===== config.mk =====
export PLATFORM = ihp-sg13g2
export DESIGN_NAME = if_fetch_stage
export DESIGN_NICKNAME = d
export VERILOG_FILES = /design/src/rtl/if_fetch_stage.sv
export SDC_FILE = /design/constraint.sdc
export NUM_CORES = 1
export LEC_CHECK = 0
export BUFFER_PORTS_ARGS = -buffer_cell sg13g2_buf_2
export CORE_ASPECT_RATIO = 1.1
export CORE_MARGIN = 22
export CORE_UTILIZATION = 55
export DETAILED_ROUTE_END_ITERATION = 10
export MAX_ROUTING_LAYER = Metal4
export PLACE_DENSITY = 0.86
export SLEW_MARGIN = 15
export SYNTH_ARGS = -nofsm -noshare
export SYNTH_HDL_FRONTEND = slang
export SYNTH_SLANG_ARGS = --single-unit

===== constraint.sdc =====
create_clock -name clk_i -period 3.24 [get_ports clk_i]
set_input_delay 0 -clock clk_i [delete_from_list [all_inputs] [get_ports clk_i]]
set_output_delay 0 -clock clk_i [all_outputs]
set_load 0.02 [all_outputs]

===== src/rtl/if_fetch_stage.sv =====
// Instruction fetch stage: drives the instruction memory request, owns the
// IF/ID pipeline register and absorbs ID back-pressure with a one-entry skid buffer.
module if_fetch_stage #(
    parameter logic [31:0] RESET_PC = 32'h0000_0000
) (
    input  logic        clk_i,
    input  logic        rst_i,
    input  logic        stall_i,
    input  logic        flush_i,
    input  logic [31:0] redirect_pc_i,
    output logic        imem_req_o,
    output logic [31:0] imem_addr_o,
    input  logic        imem_ack_i,
    input  logic [31:0] imem_rdata_i,
    output logic [31:0] pc_o,
    output logic [31:0] instruction_o,
    output logic        valid_o,
    output logic        busy_o
);

    typedef enum logic [1:0] {RUN, HOLD, DISCARD} state_e;

    state_e      state_q, state_d;
    logic [31:0] fetch_pc_q, fetch_pc_d;
    logic [31:0] disc_pc_q, disc_pc_d;
    logic [31:0] skid_pc_q, skid_pc_d;
    logic [31:0] skid_word_q, skid_word_d;
    logic [31:0] pc_q, pc_d;
    logic [31:0] instr_q, instr_d;
    logic        valid_q, valid_d;

    logic [31:0] pc_inc;
    logic [31:0] redir_pc;

    assign pc_inc   = fetch_pc_q + 32'd4;
    assign redir_pc = {redirect_pc_i[31:2], 2'b00};

    always_comb begin
        state_d     = state_q;
        fetch_pc_d  = fetch_pc_q;
        disc_pc_d   = disc_pc_q;
        skid_pc_d   = skid_pc_q;
        skid_word_d = skid_word_q;
        pc_d        = pc_q;
        instr_d     = instr_q;
        valid_d     = valid_q;

        if (flush_i) begin
            valid_d    = 1'b0;
            pc_d       = 32'h0;
            instr_d    = 32'h0;
            fetch_pc_d = redir_pc;
            unique case (state_q)
                RUN: begin
                    // The outstanding request must still complete; remember its address.
                    if (!imem_ack_i) begin
                        state_d   = DISCARD;
                        disc_pc_d = fetch_pc_q;
                    end
                end
                HOLD: begin
                    state_d     = RUN;
                    skid_pc_d   = 32'h0;
                    skid_word_d = 32'h0;
                end
                DISCARD: begin
                    if (imem_ack_i) state_d = RUN;
                end
                default: state_d = RUN;
            endcase
        end else begin
            unique case (state_q)
                RUN: begin
                    if (imem_ack_i) begin
                        fetch_pc_d = pc_inc;
                        if (stall_i) begin
                            skid_pc_d   = fetch_pc_q;
                            skid_word_d = imem_rdata_i;
                            state_d     = HOLD;
                        end else begin
                            pc_d    = fetch_pc_q;
                            instr_d = imem_rdata_i;
                            valid_d = 1'b1;
                        end
                    end else if (!stall_i) begin
                        valid_d = 1'b0;
                    end
                end
                HOLD: begin
                    if (!stall_i) begin
                        pc_d    = skid_pc_q;
                        instr_d = skid_word_q;
                        valid_d = 1'b1;
                        state_d = RUN;
                    end
                end
                DISCARD: begin
                    if (imem_ack_i) state_d = RUN;
                    if (!stall_i) valid_d = 1'b0;
                end
                default: state_d = RUN;
            endcase
        end
    end

    always_ff @(posedge clk_i) begin
        if (!rst_i) begin
            state_q     <= RUN;
            fetch_pc_q  <= RESET_PC;
            disc_pc_q   <= 32'h0;
            skid_pc_q   <= 32'h0;
            skid_word_q <= 32'h0;
            pc_q        <= 32'h0;
            instr_q     <= 32'h0;
            valid_q     <= 1'b0;
        end else begin
            state_q     <= state_d;
            fetch_pc_q  <= fetch_pc_d;
            disc_pc_q   <= disc_pc_d;
            skid_pc_q   <= skid_pc_d;
            skid_word_q <= skid_word_d;
            pc_q        <= pc_d;
            instr_q     <= instr_d;
            valid_q     <= valid_d;
        end
    end

    // Request drops immediately under reset so an in-flight fetch is abandoned.
    assign imem_req_o    = rst_i && (state_q != HOLD);
    assign imem_addr_o   = (state_q == DISCARD) ? disc_pc_q : fetch_pc_q;
    assign pc_o          = pc_q;
    assign instruction_o = instr_q;
    assign valid_o       = valid_q;
    assign busy_o        = (state_q != RUN);

endmodule


# Yosys cells after proc, flatten, opt, wreduce, memory -nomap -nowiden
# Index checks and enable logic that the tools add are counted.
# word_totals
ff_bits	195
inputBits	69
word_cells	71
# op_classes
n_mux	33
reduce_logical	15
eq_ne	11
n_addsub	1
bitwise	2
# ops
op	count
32-bit 2-to-1 mux	19
32-bit one-hot mux with 2 select lines	2
32-bit by 3-bit adder with 32-bit output, second input constant	1
2-bit 2-to-1 mux	6
3-bit inequality test, second input constant	4
4-bit AND reduction	3
2-bit nonzero test	5
2-bit inequality test, second input constant	3
2-bit one-hot mux with 3 select lines	1
2-bit by 1-bit inequality test with 1-bit output, second input constant	2
2-bit one-hot mux with 2 select lines	1
2-bit AND reduction	2
1-bit 2-to-1 mux	3
1-bit one-hot mux with 3 select lines	1
3-bit AND reduction	1
3-bit nonzero test	1
2-bit by 1-bit equality test with 1-bit output, second input constant	1
2-bit equality test, second input constant	1
2-bit zero test	1
1-bit inverter	2
2-bit OR reduction	1
1-bit logical AND	1

# Depth between registers and ports, before layout
# Gate-level depths: netlist of the first run.
# depth
ltp_word	4
depth_mapped	11
depth_no_buf	5

# Least setup slack after synthesis of the first run
# OpenSTA, ideal clock, no wires.
# synth_timing
path_type	register to register
startpoint	register state_q[1]
endpoint	register skid_pc_q[26]
path_stages_with_launch	12
path_slack_ps	2065
t_required_ps	3123
arrival_ps	1059
setup_ps	117
period_less_slack_ps	1175
cell_sequence	dfrbpq_1 > buf_8 > nor2_2 > buf_8 > and3_2 > buf_8 > and2_2 > buf_8 > buf_16 > buf_16 > and2_1 > a21o_1
# synth_between
elab_chain_cells	3
# synth_rtl
item	line	rtl
from (decl)	23	state_e state_q, state_d;
from (signal assigned)	117	state_q <= state_d;
2-bit by 1-bit equality test with 1-bit output / 2-bit zero test (equally long branches)	53, 72	
2-bit by 1-bit inequality test with 1-bit output (no source line) / 2-bit nonzero test (equally long branches)	n/a	
4-bit AND reduction (no source line) (*)	n/a	
to (signal assigned)	120	skid_pc_q <= skid_pc_d;
to (decl)	26	logic [31:0] skid_pc_q, skid_pc_d;
# Every way passes the cells marked *; elsewhere a longest branch is shown, timed or not.
# A chain may end at the register's enable or synchronous reset.

# Worst setup path in the final report of the first run
# layout_timing
startpoint	register fetch_pc_q[3]
endpoint	register fetch_pc_q[23]
# layout_between
elab_chain_cells	4
# layout_rtl
item	line	rtl
from (decl)	24	logic [31:0] fetch_pc_q, fetch_pc_d;
from (signal assigned)	118	fetch_pc_q <= fetch_pc_d;
32-bit by 3-bit adder with 32-bit output	35	assign pc_inc = fetch_pc_q + 32'd4;
32-bit 2-to-1 mux	74	if (imem_ack_i) begin
32-bit 2-to-1 mux	72	unique case (state_q)
32-bit 2-to-1 mux	48	if (flush_i) begin
# Every way passes these cells. The select of a mux whose other input is x is not followed.

==> results of run 1 <==
-- synth_stat cells, drive strengths merged --
| library cell | instances | area, µm² |
|---|---|---|
| inv | 8 | 43.55 |
| o21ai | 28 | 254.0 |
| nor2 | 154 | 1121 |
| a21o | 49 | 622.3 |
| a22oi | 15 | 162.7 |
| nor2b | 2 | 21.77 |
| xnor2 | 26 | 377.4 |
| nand2b | 4 | 36.29 |
| buf | 109 | 1442 |
| and2 | 86 | 782.0 |
| and4 | 6 | 87.09 |
| xor2 | 2 | 29.03 |
| mux2 | 117 | 2123 |
| and3 | 3 | 38.10 |
| tiehi | 1 | 7.258 |
| tielo | 1 | 7.258 |
| nand3 | 8 | 72.58 |
| nand4 | 9 | 97.98 |
| nand2 | 13 | 97.98 |
| nor3 | 70 | 678.6 |
| or4 | 1 | 14.52 |
| dfrbpq | 187 | 9161 |
| a21oi | 34 | 308.4 |
| or2 | 4 | 36.29 |
| nor4 | 13 | 283.0 |
| nand3b | 2 | 25.40 |
-- state kept, by name (all words and copies together) (netlist names) --
signal         flops
state_q            2
skid_word_q       32
skid_pc_q         30
fetch_pc_q        30
disc_pc_q         30
pc_o              30
instruction_o     32
valid_o            1
-- layout make-up --
| class | instances | area (µm²) |
|---|---|---|
| fillers | 1349 | 9092 |
| repair buffers | 330 | 3344 |
| clock inverters | 5 | 27.22 |
| multi-input cells | 646 | 7270 |
| clock buffers | 49 | 1504 |
| tie cells | 191 | 1386 |
| inverters | 8 | 43.55 |
| flip-flops and latches | 187 | 9161 |
-- cell families (layout without fill, tap and decap cells) --
logic type                after synthesis  after routing
and+or+nand+nor                       375            375
DFF                                   187            187
AOI/OAI and AO/OA                     126            126
muxes                                 117            117
buffers and inverters                 117            392
xor gates and xnor gates               28             28
other                                   2            191
-- timing repair --
item,CTS,global route
hold buffers,72,0
setup endpoints to repair,0,0
hold endpoints to repair,104,0
-- critical path: cells and delay by family (launching register included) --
kind	cells	cell delay [ns]
XOR/XNOR	1	0.13
flip-flops	1	0.27
AND/OR/NAND/NOR	3	0.82
buffers and inverters	2	0.48
AO/OA/AOI/OAI	1	0.08
-- metal layers --
layer / global-route usage / vias up
Metal5: - / -
Metal4: 0.002199 / 0
Metal3: 0.1420 / 130
Metal2: 0.2389 / 3444
Metal1: - / 4095
-- worst max-delay path by stage --
stage,to,slack (ns)
6_report,fetch_pc_q[23],1.33
5_1_grt,fetch_pc_q[20],1.20
4_1_cts,fetch_pc_q[23],1.34
3_5_place_dp,fetch_pc_q[23],1.35
3_3_place_gp,fetch_pc_q[20],1.40
2_1_floorplan,skid_pc_q[26],2.06
-- power breakdown --
| group | switching (mW) | internal [mW] |
|---|---|---|
| combinational | 0.237 | 0.215 |
| clock | 0.716 | 1.47 |
| sequential | 0.0441 | 3.22 |
| total | 0.997 | 4.90 |
==> flow_summary.json, run 1 <==
{
  "timing_worst_setup_path_type": "reg2reg",
  "clockBufferDepth": 3,
  "dp_cells": 1290,
  "status": "finished with violations",
  "first_global_vias": 8294,
  "post-route-min-period_ns": 1.907,
  "nNetsFinal": 1482,
  "drtPass1Iterations": 4,
  "post_cts_resized": 0,
  "dp_slack_ns": 1.345,
  "top_layer": "Metal4",
  "synth-compound-area-share": 0.07515,
  "place.gp.congestion": 0.6998,
  "drv_fanout": 1,
  "critPathRequiredTime_ns": 3.48,
  "wl_metal2_mm": 19.30,
  "postLayoutCoreUtil": 0.7143,
  "h-tree-depth": 5,
  "layout_common_cells": "dfrbpq_1, tiehi, buf_2",
  "drv_cap": 0,
  "cts_root_buffer": "buf_8",
  "placed_cell_area_um2": 20030,
  "die_x_um": 216.2,
  "grt_max_degree": 17,
  "synthMuxAreaShare": 0.1184,
  "drive_above_1_share": 0.1667,
  "routed_wl_mm": 35.02,
  "powerDensity_nw_per_um2": 259.4,
  "crit_slowest_cell": "nand3_1",
  "cpPeakStageDelay_ns": 0.40,
  "hpwl_mm": 26.11,
  "synth_comb_area_leader": "simple AND/OR/NAND/NOR gates",
  "violations": "fanout limit",
  "finalSetupTns_ns": 0,
  "fmax_mhz": 524.4,
  "timing.rr.start": "fetch_pc_q[3]",
  "drc": 0,
  "clkTransAtPathRegs_ns": 0.03,
  "diodes": 0,
  "fin_ws_ns": 1.333,
  "rsz0062_at_grt": "false",
  "wl_metal4_um": 764,
  "r2r-end": "fetch_pc_q[23]",
  "initial_core_util": 0.5634,
  "die_h_um": 233.4,
  "yosys_warnings": 1,
  "crit_fanout": 8,
  "crit_path_start": "fetch_pc_q[3]",
  "cts_buffers": 49,
  "grt_usage": 0.1290,
  "path_cells": "and4_1 -> nand3_1 -> buf_2 -> buf_1 -> nor4_2 -> xnor2_1 -> a21oi_1",
  "hp-start": "flush_i",
  "leakage_nw": 745.2,
  "globalRouteOverflowTotal": 0,
  "drt_iter0_drc": 377,
  "tap_cells": 0,
  "finalHoldViolations": 0,
  "synthSimpleGateAreaFrac": 0.1892,
  "cp.arrival_ns": 2.15,
  "final_cell_area_um2": 22740,
  "syn2layout_area_growth_pct": 26.79,
  "r2r_cells": 7,
  "r2r_slack_ns": 1.33,
  "avgSynthCellArea_um2": 18.84,
  "finalNonFillerCells": 1416,
  "clock_sinks": 187,
  "dr_wl_metal3_mm": 14.95,
  "tightest_slew_ns": 0.4782,
  "pin_count": 168,
  "routedWlPerCell_um": 24.73,
  "synth_cell_types": 36,
  "yosysSeqAreaShare": 0.5109,
  "rows": 49,
  "whs_endpoint": "state_q[1]",
  "io_buffers": 161,
  "cts_post_setup_buffers_inserted": 0,
  "start_kind": "flip-flop",
  "power_mw": 5.898,
  "hold_class": "in2reg",
  "core_um2": 31830,
  "fin_hold_ws_ns": 0.06142,
  "cp-end-kind": "flip-flop",
  "dieArea_um2": 50450,
  "postRouteAntennaNets": 0,
  "cts_tree": "done",
  "synthCells": 952,
  "setup_violations": 0,
  "vias": 7669,
  "grt_pass1_wl_mm": 55.22,
  "ys_ff_latch": 187,
  "netlist_area_um2": 17930,
  "clock_skew_ns": 0.003366,
  "hold_depth": 4,
  "slew_headroom": 0.8093,
  "antenna_found_initial": 0,
  "period_share": 0.5885,
  "vias_per_cell": 5.416,
  "max-vdd-ir-drop_uv": 3733,
  "clock_latency_ns": 0.37,
  "slew_violations": 0,
  "synth-xor-area-share": 0.02267
}
Power figures use the tool's default switching activity.
==> run 2: changes to the inputs <==
==> constraint.sdc (replaced) <==
create_clock -name clk_i -period 2 [get_ports clk_i]
set_input_delay 0 -clock clk_i [delete_from_list [all_inputs] [get_ports clk_i]]
set_output_delay 0 -clock clk_i [all_outputs]
set_load 0.02 [all_outputs]
==> run 2 against run 1 <==
Compared with the run above:
- the flow still finishes with violations (fanout limit)
- setup slack got worse by 1.0 ns
- sequential share of layout area decreased by 0.17 points
- clock skew rose by 0.0012 ns
- combinational power rose by 63%
- register-to-register slack got worse by 1.0 ns
- critical path type unchanged
- largest power group unchanged
==> flow_summary.json, run 2 (synthesis results as in run 1) <==
{
  "hpwl_mm": 26.64,
  "rows": 49,
  "initial_core_util": 0.5634,
  "drive_above_1_share": 0.1685,
  "crit_fanout": 7,
  "setup_violations": 0,
  "globalRouteOverflowTotal": 0,
  "pin_count": 168,
  "cts_root_buffer": "buf_8",
  "cts_tree": "done",
  "leakage_nw": 738.1,
  "crit_slowest_cell": "dlygate4sd3_1",
  "vias_per_cell": 5.424,
  "hold_depth": 3,
  "finalHoldViolations": 0,
  "r2r_cells": 7,
  "routed_wl_mm": 36.24,
  "syn2layout_area_growth_pct": 27.33,
  "max-vdd-ir-drop_uv": 5758,
  "clock_latency_ns": 0.37,
  "whs_endpoint": "fetch_pc_q[15]",
  "layout_common_cells": "dfrbpq_1, tiehi, buf_2",
  "first_global_vias": 8353,
  "routedWlPerCell_um": 25.45,
  "core_um2": 31830,
  "nNetsFinal": 1490,
  "period_share": 0.8482,
  "dieArea_um2": 50450,
  "cpMostUsedCell": "and4_1",
  "drc": 0,
  "grt_max_degree": 17,
  "drt_iter0_drc": 399,
  "cp-end-kind": "flip-flop",
  "r2r-end": "fetch_pc_q[26]",
  "fill_cells": 1376,
  "place.gp.congestion": 0.6987,
  "critPathRequiredTime_ns": 2.25,
  "fmax_mhz": 589.5,
  "grt_usage": 0.1334,
  "clockBufferDepth": 3,
  "hp-start": "flush_i",
  "slew_violations": 0,
  "die_h_um": 233.4,
  "post-route-min-period_ns": 1.696,
  "status": "finished with violations",
  "path_cells": "and4_1 -> nand3_1 -> buf_1 -> nor3_2 -> and4_1 -> nor3_1 -> dlygate4sd3_1",
  "cp.arrival_ns": 1.94,
  "clkTransAtPathRegs_ns": 0.03,
  "r2r_slack_ns": 0.30,
  "diodes": 0,
  "violations": "fanout limit",
  "rsz0062_at_grt": "false",
  "io_buffers": 161,
  "hold_class": "in2reg",
  "die_x_um": 216.2,
  "clock_skew_ns": 0.004569,
  "postRouteAntennaNets": 0,
  "tap_cells": 0,
  "drv_cap": 0,
  "clock_sinks": 187,
  "drtPass1Iterations": 5,
  "tightest_slew_ns": 0.3630,
  "timing.rr.start": "fetch_pc_q[4]",
  "start_kind": "flip-flop",
  "vias": 7724,
  "slew_headroom": 0.8552,
  "powerDensity_nw_per_um2": 418.8,
  "antenna_found_initial": 0,
  "grt_pass1_wl_mm": 56.90,
  "timing_worst_setup_path_type": "reg2reg",
  "cts_buffers": 49,
  "h-tree-depth": 5,
  "post_cts_resized": 0,
  "power_mw": 9.561,
  "finalSetupTns_ns": 0,
  "cpPeakStageDelay_ns": 0.37,
  "drv_fanout": 1
}
run 2: cell types whose count changed in the layout (fill, tap and decap cells not counted), sizes merged:
cell,change
buf,+8
run 2: worst max-delay path, delay by kind of cell, from the launching register on:
family	cells	cell delay, ns
DFF	1	0.26
buffers and inverters	2	0.55
and+or+nand+nor	5	0.75
run 2: worst max path at each step:
stage	end	from	cells past startpoint
after CTS	fetch_pc_q[10]	fetch_pc_q[4]	7
after global routing	fetch_pc_q[26]	fetch_pc_q[3]	7
after detailed placement	skid_word_q[8]	flush_i	8
after floorplan	skid_pc_q[26]	state_q[1]	11
final	fetch_pc_q[26]	fetch_pc_q[4]	7
after global placement	skid_word_q[6]	flush_i	8
run 2: power breakdown:
group	internal, mW	switching (mW)	total [mW]
logic	0.351	0.389	0.740
clock network	2.38	1.16	3.54
registers	5.21	0.0730	5.28
run 2: layout make-up:
type	count	area, µm²	share of cell area
clock buffer	49	1504	0.06588
clock inverter	5	27.22	0.001192
inverter	8	43.55	0.001907
multi-input combinational	646	7270	0.3184
sequential	187	9161	0.4012
tie	191	1386	0.06071
timing repair buffer	338	3440	0.1507
run 2: metal layers:
metal   part of all wire  routed length (µm)  up-vias  global-route usage
Metal3              0.42               15190      133              0.1431
Metal2              0.55               20090     3486              0.2508
Metal4             0.027                 963        0            0.003254
Metal1                 -                   -     4105                   -
Metal5                 0                   0        -                   -
run 2: timing repair:
action / in CTS / in global routing
setup buffers: 0 / 4
hold buffers: 72 / 0
endpoints found under the hold margin: 105 / 0
setup endpoints to repair: 0 / 1
run 2: stage by stage:
step | utilization | cell area [µm²] | setup WS [ns] | cells | hold slack (ns)
2_1_floorplan | - | 19300 | 0.8248 | 1141 | 0.09047
6_report | 0.7174 | 22830 | 0.3037 | 1424 | 0.03894
5_1_grt | 0.7174 | 22830 | 0.2120 | 1424 | 0.03834
3_5_place_dp | 0.6314 | 20100 | 0.4241 | 1294 | 0.1919
3_3_place_gp | 0.6312 | 20090 | 0.4665 | 1293 | 0.1906
4_1_cts | 0.7165 | 22800 | 0.1212 | 1420 | 0.02292
